===== src/rtl/key_access_ctrl_if.sv =====
// Request/response bundle between a password source and the key access controller.
interface key_access_ctrl_if #(
  parameter int unsigned KEY_W = 32
) ();
  logic             req_valid;
  logic [KEY_W-1:0] req_pw;
  logic             req_ready;
  logic             access_granted;
  logic             denied;
  logic             locked;
  logic [2:0]       fail_count;

  modport master (
    output req_valid, req_pw,
    input  req_ready, access_granted, denied, locked, fail_count
  );

  modport slave (
    input  req_valid, req_pw,
    output req_ready, access_granted, denied, locked, fail_count
  );
endinterface


===== src/rtl/key_access_ctrl.sv =====
// Grant-side controller for the secret key block: checks a password word,
// strobes a grant or denial, and locks out after repeated failures.
module key_access_ctrl #(
  parameter int unsigned      KEY_W          = 32,
  parameter logic [KEY_W-1:0] PASSWORD       = 32'hA5A5_5A5A,
  parameter int unsigned      MAX_FAILS      = 3,
  parameter int unsigned      LOCKOUT_CYCLES = 1024
) (
  input logic              clk,
  input logic              rst_n,
  key_access_ctrl_if.slave bus
);

  localparam int unsigned      CNT_W     = $clog2(LOCKOUT_CYCLES) + 1;
  localparam logic [CNT_W-1:0] LOCK_LOAD = CNT_W'(LOCKOUT_CYCLES - 1);
  localparam logic [2:0]       MAX_C     = 3'(MAX_FAILS);

  typedef enum logic [2:0] {
    ST_IDLE   = 3'd0,
    ST_CHECK  = 3'd1,
    ST_GRANT  = 3'd2,
    ST_DENY   = 3'd3,
    ST_LOCKED = 3'd4
  } state_e;

  state_e           state_q, state_d;
  logic [KEY_W-1:0] pw_q, pw_d;
  logic [CNT_W-1:0] cnt_q, cnt_d;
  logic [2:0]       fail_q, fail_d;
  logic             ready_q, ready_d;
  logic             grant_q, grant_d;
  logic             deny_q, deny_d;
  logic             locked_q, locked_d;
  logic             pw_match_s;

  // Full-width XOR reduction: same single-cycle path whatever the data.
  assign pw_match_s = ~(|(pw_q ^ PASSWORD));

  always_comb begin
    state_d = state_q;
    pw_d    = pw_q;
    cnt_d   = cnt_q;
    fail_d  = fail_q;

    case (state_q)
      ST_IDLE: begin
        if (bus.req_valid && ready_q) begin
          pw_d    = bus.req_pw;
          state_d = ST_CHECK;
        end else begin
          state_d = ST_IDLE;
        end
      end
      ST_CHECK: begin
        pw_d = {KEY_W{1'b0}};
        if (pw_match_s) begin
          state_d = ST_GRANT;
        end else begin
          state_d = ST_DENY;
        end
      end
      ST_GRANT: begin
        fail_d  = 3'd0;
        state_d = ST_IDLE;
      end
      ST_DENY: begin
        if (fail_q < MAX_C) begin
          fail_d = fail_q + 3'd1;
        end else begin
          fail_d = fail_q;
        end
        if (fail_d == MAX_C) begin
          state_d = ST_LOCKED;
          cnt_d   = LOCK_LOAD;
        end else begin
          state_d = ST_IDLE;
        end
      end
      ST_LOCKED: begin
        if (cnt_q == {CNT_W{1'b0}}) begin
          state_d = ST_IDLE;
          fail_d  = 3'd0;
        end else begin
          cnt_d   = cnt_q - CNT_W'(1);
        end
      end
      default: begin
        state_d = ST_IDLE;
        pw_d    = {KEY_W{1'b0}};
        cnt_d   = {CNT_W{1'b0}};
        fail_d  = 3'd0;
      end
    endcase

    // Strobes follow the state just left, so they appear one cycle after GRANT/DENY.
    ready_d  = (state_d == ST_IDLE);
    grant_d  = (state_q == ST_GRANT);
    deny_d   = (state_q == ST_DENY);
    locked_d = (state_d == ST_LOCKED);
  end

  always_ff @(posedge clk) begin
    if (!rst_n) begin
      state_q  <= ST_IDLE;
      pw_q     <= {KEY_W{1'b0}};
      cnt_q    <= {CNT_W{1'b0}};
      fail_q   <= 3'd0;
      ready_q  <= 1'b1;
      grant_q  <= 1'b0;
      deny_q   <= 1'b0;
      locked_q <= 1'b0;
    end else begin
      state_q  <= state_d;
      pw_q     <= pw_d;
      cnt_q    <= cnt_d;
      fail_q   <= fail_d;
      ready_q  <= ready_d;
      grant_q  <= grant_d;
      deny_q   <= deny_d;
      locked_q <= locked_d;
    end
  end

  assign bus.req_ready      = ready_q;
  assign bus.access_granted = grant_q;
  assign bus.denied         = deny_q;
  assign bus.locked         = locked_q;
  assign bus.fail_count     = fail_q;

endmodule


===== src/flat_wrapper.sv =====
// flat-port wrapper written by rule: the top's interface ports become plain ports
module key_access_ctrl_flat 
#(
  parameter int unsigned      KEY_W          = 32,
  parameter logic [KEY_W-1:0] PASSWORD       = 32'hA5A5_5A5A,
  parameter int unsigned      MAX_FAILS      = 3,
  parameter int unsigned      LOCKOUT_CYCLES = 1024
)
  (clk, rst_n, bus_req_valid, bus_req_pw, bus_req_ready, bus_access_granted, bus_denied, bus_locked, bus_fail_count);
  key_access_ctrl_if #(.KEY_W(KEY_W)) bus_i ();
  input logic clk;
  input logic rst_n;
  input wire logic [$bits(bus_i.req_valid)-1:0] bus_req_valid;
  input wire logic [$bits(bus_i.req_pw)-1:0] bus_req_pw;
  output wire logic [$bits(bus_i.req_ready)-1:0] bus_req_ready;
  output wire logic [$bits(bus_i.access_granted)-1:0] bus_access_granted;
  output wire logic [$bits(bus_i.denied)-1:0] bus_denied;
  output wire logic [$bits(bus_i.locked)-1:0] bus_locked;
  output wire logic [$bits(bus_i.fail_count)-1:0] bus_fail_count;
  assign bus_i.req_valid = bus_req_valid;
  assign bus_i.req_pw = bus_req_pw;
  assign bus_req_ready = bus_i.req_ready;
  assign bus_access_granted = bus_i.access_granted;
  assign bus_denied = bus_i.denied;
  assign bus_locked = bus_i.locked;
  assign bus_fail_count = bus_i.fail_count;
  key_access_ctrl #(.KEY_W(KEY_W), .PASSWORD(PASSWORD), .MAX_FAILS(MAX_FAILS), .LOCKOUT_CYCLES(LOCKOUT_CYCLES)) u_core (.clk(clk), .rst_n(rst_n), .bus(bus_i));
endmodule

===== config.mk =====
export PLATFORM = asap7
export DESIGN_NAME = key_access_ctrl_flat
export DESIGN_NICKNAME = d
export VERILOG_FILES = /design/src/rtl/key_access_ctrl_if.sv /design/src/rtl/key_access_ctrl.sv /design/src/flat_wrapper.sv
export SDC_FILE = /design/constraint.sdc
export NUM_CORES = 1
export LEC_CHECK = 0
export ABC_AREA = 1
export BUFFER_PORTS_ARGS = -buffer_cell BUFx2_ASAP7_75t_R
export CELL_PAD_IN_SITES_DETAIL_PLACEMENT = 1
export CELL_PAD_IN_SITES_GLOBAL_PLACEMENT = 1
export CORE_ASPECT_RATIO = 0.8
export CORE_MARGIN = 1
export CORE_UTILIZATION = 45
export CORNER = TC
export CTS_CLUSTER_DIAMETER = 15
export CTS_CLUSTER_SIZE = 14
export DETAILED_ROUTE_END_ITERATION = 10
export PLACE_DENSITY_LB_ADDON = 0.1
export SYNTH_ARGS = -nofsm -noshare
export SYNTH_HDL_FRONTEND = slang
export SYNTH_SLANG_ARGS = --single-unit
export TNS_END_PERCENT = 30

===== constraint.sdc =====
# times in ps, capacitances in fF
create_clock -name clk -period 680 [get_ports clk]
set_input_delay 34 -clock clk [delete_from_list [all_inputs] [get_ports clk]]
set_output_delay 34 -clock clk [all_outputs]
set_load 2 [all_outputs]

==> flow_summary.toml, run 1 <==
[critical_path]
crit_path_end = "u_core.pw_q[25]"
crit_start = "u_core.state_q[2]"
critPathMaxStageDelay_ps = 112
crit_arrival_ps = 448
crit_buf_inv = 2
cp-start-kind = "register"
path_cells = "INVx3 > AND3x1 > NOR3x2 > BUFx6f > OAI21x1 > AOI21x1"
reg2reg_slack_ps = 289
cp.depth = 6
rr_startpoint = "u_core.state_q[2]"
crit_family = "simple AND/OR/NAND/NOR gates"
cp_max_fo = 33
slowest_stage = "NOR3x2"
ff2ff_path_depth = 6
end_kind = "register"
criticalPathCategory = "register to register"
cp.required_ps = 738
reg2reg_to = "u_core.pw_q[25]"

[logic_synthesis]
synth_flop_cell = "DFFHQNx1"
async_flop_share_pct = 0
syn_inst = 325
synth-simple-area-share_pct = 22.5
synth.avg_cell_area_um2 = 0.126
syn_nets = 360
yosys_warnings = 1
synth_xor_area_share_pct = 2.74
synth-adder-area-share_pct = 0
synth_cell_types = 29
seq_area_frac_synth_pct = 36.9
synthesis.area_um2 = 41.0
ys_seq_elements = 52
synth-compound-area-share_pct = 28.7
synth_area_leader_cell = "DFFHQNx1"
yosysTopAreaCellShare_pct = 36.9
synth_comb_area_leader = "compound AO/OA/AOI/OAI gates"
synthTopCellsByArea = "DFFHQNx1 37%, AOI21x1 13%, OAI21x1 12%"

[detailed_routing]
routed-via-count = 2735
drtAntennaViolNets = 0
wl_m2_um = 297
firstDrtPassIters = 2
routed-wl-m3_um = 347
drc = 0
highest_layer = "M5"
wire_per_inst_um = 1.55
wl_m4_um = 36
wl_um = 704
vias_per_cell = 6.02
first_iter_violations = 45

[grt]
grt_pass1_wl_um = 1210
grt_usage_pct = 6.87
grt_max_degree = 34
overflow = 0
grt_pass1_vias = 2792

[sta]
slew_headroom_pct = 38.3
finalWorstSetupSlack_ps = 289
report.final.hold_viol_count = 0
rsz0062_at_grt = "no"
timing.final.crit_share_pct = 57.4
clock_skew_ps = 3.75
tightest_slew_ps = 197
max_freq_mhz = 2560
finalCriticalPeriod_ps = 391
fin_setup_tns_ps = 0
setup_viol = 0
final-max-slew-violation-count = 0

[placed_design]
gp_congestion = 0.520
place_ws_ps = 283
hpwl_um = 501
placed_cells = 414
place_area_um2 = 44.7
numPortBuffers = 41

[die]
design.portCount = 42
core_um2 = 89.0
initial_utilization_pct = 46.1
die_y_um = 10.5
die_width_um = 12.7
dieArea_um2 = 134
rows = 31

[pwr]
swShare_pct = 33.9
pwr-share-seq_pct = 44.9
p_leak_nw = 40.1
p_switching_mw = 0.0899
p_int_mw = 0.175
powerDensity_nw_per_um2 = 5460
combPwrFrac_pct = 29.9
clockPowerShare_pct = 25.2
peakVddDrop_mv = 2.26

[clocking]
clockBufferDepth = 2
cts.clk_slew.worst_paths_ps = 32
cts_num_sinks = 52
cts_resized = 0
cts_setup_buffers = 0
numCtsBuffers = 5
cts_hold_buf = 32
insertion_delay_ps = 59
root_buffer = "BUFx4"
cts_tree = "built"
h-tree-depth = 2

[final_layout]
drive_gt1_share_pct = 26.8
diodes = 0
fill_cells = 660
area_growth_pct = 18.3
finalNonFillerCells = 454
fin_nets = 426
fin_area_um2 = 48.6

[min_path]
hold_class = "input pin to register"
min_from = "bus_req_pw[26]"

[flow_run]
max-cap-violations = 0

[run_status]
status = "completed"
## through the flow
stage	hold slack (ps)	power [mW]	utilization, %
floorplan	42.8	0.191	-
global placement	53.5	0.199	50.3
detailed placement	53.5	0.200	50.3
CTS	7.78	0.267	54.5
global route	4.78	0.275	54.5
finish	8.98	0.265	54.5
## registers in the layout, indices dropped and copies added, names as in the netlist
| name | cells |
|---|---|
| u_core.cnt_q | 11 |
| u_core.bus.fail_count | 3 |
| u_core.bus.access_granted | 1 |
| u_core.bus.denied | 1 |
| u_core.bus.req_ready | 1 |
| u_core.pw_q | 32 |
| u_core.state_q | 3 |
## worst min-delay path by stage
stage	to	slack [ps]	depth (start not counted)
after global placement	u_core.cnt_q[10]	54	1
final	u_core.pw_q[26]	9	4
after floorplan	u_core.pw_q[0]	43	2
after CTS	u_core.pw_q[22]	8	4
after detailed placement	u_core.cnt_q[10]	54	1
after global routing	u_core.pw_q[19]	5	4
## per-layer routing
metal	vias to the layer above	track usage, %
M7	-	0
M6	0	0
M5	0	1.75
M4	30	2.59
M3	72	14.2
M2	1457	14.7
M1	1176	-
## cell type report
class	instances	area, µm²	area share, %
clock inverter	1	0.321	0.661
inverter	52	2.33	4.80
clock buffer	7	1.15	2.37
sequential	52	15.2	31.2
multi-input combinational	204	22.1	45.6
tap	62	1.81	3.72
timing repair buffer	76	5.64	11.6
## logic make-up (layout without fill, tap and decap cells)
family,count (synthesis),in the layout
compound gates,102,102
xor+xnor,7,7
buf+inv,69,136
flops,52,52
simple gates,95,95
## cell usage after synthesis, types with 3 or more instances
master	count
NOR2x1	11
AND2x2	3
AOI21x1	47
DFFHQNx1	52
OAI21x1	41
NAND2x1	51
NAND3x1	3
AND3x1	11
INVx1	49
AND4x1	7
BUFx2	13
AO21x1	8
XOR2x2	5
## worst register-to-register path: stages, from the launching register on
cell and delay, ps:
DFFHQNx1 70, INVx3 16, AND3x1 82, NOR3x2 113, BUFx6f 69, OAI21x1 26, AOI21x1 13
## placed cells by master (no fill, tap or decap), drive strengths merged, types with 3 or more instances in the layout
| cell | count |
|---|---|
| AND2 | 3 |
| AND3 | 11 |
| AND4 | 7 |
| AO21 | 8 |
| AOI21 | 47 |
| BUF | 83 |
| DFFHQN | 52 |
| INV | 52 |
| NAND2 | 53 |
| NAND3 | 3 |
| NOR2 | 13 |
| NOR3 | 3 |
| OAI21 | 41 |
| XOR2 | 5 |
## power groups by stage
| stage | registers, mW | clock network (mW) | logic [mW] |
|---|---|---|---|
| after floorplan | 0.123 | 0 | 0.0682 |
| after global placement | 0.123 | 0 | 0.0759 |
| after detailed placement | 0.123 | 0 | 0.0768 |
| after CTS | 0.119 | 0.0678 | 0.0801 |
| after global routing | 0.120 | 0.0708 | 0.0843 |
| final | 0.119 | 0.0668 | 0.0792 |
No activity file was read; power rests on OpenSTA's default activity.
==> inputs of run 2 (changes only) <==
Settings changed: ABC_AREA 1 to 0.
Clock period 680 ps to 370 ps, I/O delays scaled along.
==> run 2 against run 1 <==
Against the previous run:
- critical endpoint is now u_core.cnt_q[5]
- critical path type unchanged
- core utilization rose by 0.98 points
- global-route usage rose by 0.16 points
- clock power rose by 60%
- highest routed layer unchanged
- critical path depth did not move
- synthesized cell count fell by 12%
- worst hold slack got worse by 4.2 ps
- sequential cell count did not move
==> flow_summary.toml, run 2 <==
[die]
die_y_um = 10.1
design.portCount = 42
rows = 29
core_um2 = 78.6
die_width_um = 12.1
initial_utilization_pct = 46.8
dieArea_um2 = 122

[sta]
rsz0062_at_grt = "no"
tightest_slew_ps = 193
whs_ps = 4.77
finalCriticalPeriod_ps = 322
clock_skew_ps = 5.92
max_freq_mhz = 3110
slew_headroom_pct = 39.8
timing.final.crit_share_pct = 87.0
fin_setup_tns_ps = 0
report.final.hold_viol_count = 0
final-max-slew-violation-count = 0
setup_viol = 0

[run_status]
status = "completed"

[clocking]
insertion_delay_ps = 58
cts_resized = 0
cts_num_sinks = 52
root_buffer = "BUFx2"
cts.clk_slew.worst_paths_ps = 49
clockBufferDepth = 2
numCtsBuffers = 5
h-tree-depth = 2
cts_tree = "built"

[final_layout]
diodes = 0
largest_register_ffs = 32
fin_util_pct = 55.5
fin_nets = 384
final_common_cell = "BUFx2"
top_regs = "u_core.pw_q (32), u_core.cnt_q (11)"
drive_gt1_share_pct = 42.9
area_growth_pct = 18.5
final_cell_mix = "78 x BUFx2, 52 x DFFHQNx1, 41 x AND3x1"
top_register = "u_core.pw_q"

[placed_design]
gp_congestion = 0.512
hpwl_um = 452
numPortBuffers = 41

[critical_path]
ff2ff_path_depth = 6
crit_path_frequent_cell = "AND5x2"
criticalPathCategory = "register to register"
end_kind = "register"
cp-start-kind = "register"
cp_max_fo = 17
crit_family = "simple AND/OR/NAND/NOR gates"
critPathMaxStageDelay_ps = 77
path_cells = "AND5x2 > AND5x2 > AO32x1 > BUFx3 > OR2x2 > OA211x2"
reg2reg_slack_ps = 48
cp.required_ps = 415
crit_buf_inv = 1
cp.depth = 6
slowest_stage = "DFFHQNx1"
crit_arrival_ps = 366

[detailed_routing]
drc = 0
firstDrtPassIters = 3
wl_um = 677
wl_m2_um = 308
first_iter_violations = 52
vias_per_cell = 6.47
drtAntennaViolNets = 0
routed-via-count = 2639
wire_per_inst_um = 1.66
wl_m4_um = 47
routed-wl-m3_um = 303

[logic_synthesis]
synth-compound-area-share_pct = 18.2
yosys_warnings = 1
synth-adder-area-share_pct = 0
synth.most_common_cell = "DFFHQNx1"
synthTopCellsByCount = "52 x DFFHQNx1, 41 x AND3x1, 37 x NOR2x1"
synth_cell_types = 27
synth-simple-area-share_pct = 29.8
ys_seq_elements = 52
seq_area_frac_synth_pct = 41.2
synth_area_leader_cell = "DFFHQNx1"
synth_flop_cell = "DFFHQNx1"
syn_nets = 321
synthesis.area_um2 = 36.8
synth.avg_cell_area_um2 = 0.129
async_flop_share_pct = 0
synthTopCellsByArea = "DFFHQNx1 41%, AND3x1 9.7%, OA21x2 9.4%"
synth_xor_area_share_pct = 2.61
yosysTopAreaCellShare_pct = 41.2
synth_comb_area_leader = "simple AND/OR/NAND/NOR gates"
syn_inst = 286

[grt]
grt_usage_pct = 7.03
grt_pass1_vias = 2544
grt_max_degree = 53
overflow = 0
grt_pass1_wl_um = 1130

[pwr]
p_leak_nw = 40.2
combPwrFrac_pct = 18.7
powerDensity_nw_per_um2 = 8310
peakVddDrop_mv = 3.56
p_switching_mw = 0.0946
swShare_pct = 26.1
p_int_mw = 0.268
pwr-share-seq_pct = 51.8
clockPowerShare_pct = 29.5

[min_path]
hold_class = "input pin to register"
min_path_cells = 4

[flow_run]
max-cap-violations = 0
run 2: cell count changes after synthesis, moves of 9 or more:
cell     delta
AOI21x1    -45
OAI21x1    -41
NAND2x1    -38
OA211x2     +9
AND3x1     +30
OA21x2     +32
BUFx2       +9
INVx1      -26
NOR2x1     +26
run 2: through the flow:
stage	cell area [µm²]	worst slack [ps]	instances	power, mW
6_report	43.7	48.2	408	0.363
5_1_grt	43.7	39.3	408	0.374
4_1_cts	43.7	47.7	408	0.365
3_5_place_dp	40.2	53.7	368	0.258
3_3_place_gp	40.2	58.5	368	0.258
2_1_floorplan	36.8	86.6	286	0.247
run 2: tightest hold or removal path: stages:
cell	delay, ps
BUFx2	15
BUFx2	17
AND3x1	13
OA21x2	22
run 2: logic make-up after synthesis:
kind of cell / Yosys count
DFF: 52
and+or+nand+nor: 118
xor gates and xnor gates: 6
AOI/OAI and AO/OA: 63
buffers and inverters: 47
run 2: timing repair:
action	4_1_cts	5_1_grt
hold buffers	32	0
endpoints found under the setup margin	0	0
hold endpoints to repair	32	0
setup buffers	0	0
run 2: path summary, 6_finish.rpt:
check / start / endpoint
worst max register to register: u_core.cnt_q[3] / u_core.cnt_q[5]
worst min register to register: u_core.cnt_q[10] / u_core.cnt_q[10]
worst max-delay path: u_core.cnt_q[3] / u_core.cnt_q[5]
worst min-delay path: bus_req_pw[16] / u_core.pw_q[16]
run 2: layout make-up:
class	instances	area [µm²]
Clock buffer	7	1.01
Clock inverter	1	0.0729
Fill cell	569	35.0
Inverter	23	1.01
Multi-Input combinational cell	187	18.7
Sequential cell	52	15.2
Tap cell	58	1.69
Timing Repair Buffer	80	6.05
run 2: per-layer routing:
| metal | GRT usage (%) | up-vias | part of all wire (%) |
|---|---|---|---|
| M7 | 0 | - | 0 |
| M6 | 0 | 0 | 0 |
| M5 | 1.57 | 0 | 2.7 |
| M4 | 3.07 | 30 | 6.9 |
| M3 | 12.8 | 90 | 45 |
| M2 | 16.8 | 1415 | 45 |
| M1 | - | 1104 | - |
run 2: power groups by stage:
stage	clock (mW)	combinational [mW]	sequential [mW]
CTS	0.109	0.0684	0.188
finish	0.107	0.0680	0.188
global route	0.113	0.0717	0.189
global placement	0	0.0622	0.196
floorplan	0	0.0523	0.195
detailed placement	0	0.0626	0.196
==> inputs of run 3 (changes only) <==
Settings changed: PLACE_DENSITY set to 0.91, PLACE_DENSITY_LB_ADDON 0.1 to not set.
==> run 3 against run 2 <==
Against the previous run:
- clock power about the same
- routed wire length up 10%
- clock skew up 0.64 ps
- non-clock buffer count up 3
- global-route usage up 0.50 points
- final cell count up 0.74%
- critical path type unchanged
- largest power group unchanged
==> flow_summary.toml, run 3 (same netlist as run 2, synthesis figures left out) <==
[run_status]
status = "completed"

[sta]
fin_setup_tns_ps = 0
setup_viol = 0
max_freq_mhz = 3090
clock_skew_ps = 6.56
finalCriticalPeriod_ps = 324
rsz0062_at_grt = "no"
tightest_slew_ps = 130
slew_headroom_pct = 59.3
whs_ps = 2.71
report.final.hold_viol_count = 0
finalWorstSetupSlack_ps = 46.1
timing.final.crit_share_pct = 87.5
final-max-slew-violation-count = 0

[clocking]
root_buffer = "BUFx2"
h-tree-depth = 2
cts_tree = "built"
insertion_delay_ps = 60
numCtsBuffers = 5
clockBufferDepth = 2
cts.clk_slew.worst_paths_ps = 51
cts_setup_buffers = 0
cts_num_sinks = 52
cts_hold_buf = 34
cts_resized = 0

[pwr]
p_leak_nw = 40.0
peakVddDrop_mv = 3.58
powerDensity_nw_per_um2 = 8320

[final_layout]
top_register = "u_core.pw_q"
fill_cells = 578
diodes = 0
drive_gt1_share_pct = 43.3
area_growth_pct = 18.8
final_common_cell = "BUFx2"
fin_nets = 387
largest_register_ffs = 32
final_cell_mix = "84 x BUFx2, 52 x DFFHQNx1, 41 x AND3x1"
top_regs = "u_core.pw_q (32), u_core.cnt_q (11)"

[grt]
grt_max_degree = 65
grt_pass1_vias = 2639
grt_usage_pct = 7.53
grt_pass1_wl_um = 1210
overflow = 0

[critical_path]
path_cells = "AND5x2 > AND5x2 > AO32x1 > BUFx3 > OR2x2 > OA211x2"
rr_startpoint = "u_core.cnt_q[0]"
crit_arrival_ps = 371
crit_family = "simple AND/OR/NAND/NOR gates"
slowest_stage = "DFFHQNx1"
ff2ff_path_depth = 6
reg2reg_to = "u_core.cnt_q[6]"
reg2reg_slack_ps = 46
criticalPathCategory = "register to register"
critPathMaxStageDelay_ps = 83
end_kind = "register"
cp-start-kind = "register"
crit_buf_inv = 1
cp.required_ps = 417
cp_max_fo = 17
crit_path_frequent_cell = "AND5x2"

[detailed_routing]
vias_per_cell = 6.64
drc = 0
routed-via-count = 2727
drtAntennaViolNets = 0
wl_um = 745
first_iter_violations = 69
firstDrtPassIters = 4
wire_per_inst_um = 1.81

[min_path]
min_to = "u_core.pw_q[17]"
min_path_cells = 4
min_from = "bus_req_pw[17]"
hold_class = "input pin to register"

[die]
initial_utilization_pct = 46.8
die_y_um = 10.1
die_width_um = 12.1
core_um2 = 78.6
dieArea_um2 = 122
rows = 29
design.portCount = 42

[placed_design]
hpwl_um = 466
place_ws_ps = 52.9
gp_congestion = 0.519
numPortBuffers = 41

[flow_run]
max-cap-violations = 0
run 3: metrics by stage:
step	cell area, µm²	power, mW	instances	utilization (%)
after CTS	43.5	0.363	407	55.3
after global routing	43.8	0.372	411	55.7
after global placement	39.9	0.255	365	50.8
final	43.8	0.364	411	55.7
after detailed placement	39.9	0.256	365	50.8
after floorplan	36.8	0.247	286	-
run 3: worst max path at each step:
| stage | start | to | slack, ps | depth (start not counted) |
|---|---|---|---|---|
| 4_1_cts | u_core.cnt_q[3] | u_core.cnt_q[9] | 48 | 6 |
| 3_3_place_gp | u_core.cnt_q[3] | u_core.cnt_q[5] | 60 | 6 |
| 5_1_grt | u_core.cnt_q[3] | u_core.cnt_q[5] | 38 | 6 |
| 3_5_place_dp | u_core.cnt_q[3] | u_core.cnt_q[5] | 53 | 6 |
| 2_1_floorplan | u_core.cnt_q[3] | u_core.cnt_q[6] | 87 | 6 |
| 6_report | u_core.cnt_q[0] | u_core.cnt_q[6] | 46 | 6 |
run 3: power by group:
group          leakage [nW]  switching [mW]  internal [mW]
sequential             11.5         0.00788          0.180
combinational          27.0          0.0335         0.0341
clock                  1.44          0.0553         0.0531
total                  40.0          0.0966          0.268
run 3: per-layer routing:
metal	routed length [µm]	GRT usage (%)
M6	0	0
M7	0	0
M4	49	2.42
M2	306	16.7
M3	362	15.4
M5	27	2.03
run 3: area by class of cell:
class	count	area (µm²)	area share [%]
clock buffers	7	1.01	2.30
clock inverters	1	0.0729	0.167
inverters	23	1.01	2.30
multi-input cells	187	18.7	42.6
flip-flops and latches	52	15.2	34.6
well taps	58	1.69	3.86
repair buffers	83	6.17	14.1
run 3: tightest hold or removal path: stages:
cell and delay (ps):
BUFx2 15, BUFx2 17, AND3x1 13, OA21x2 22
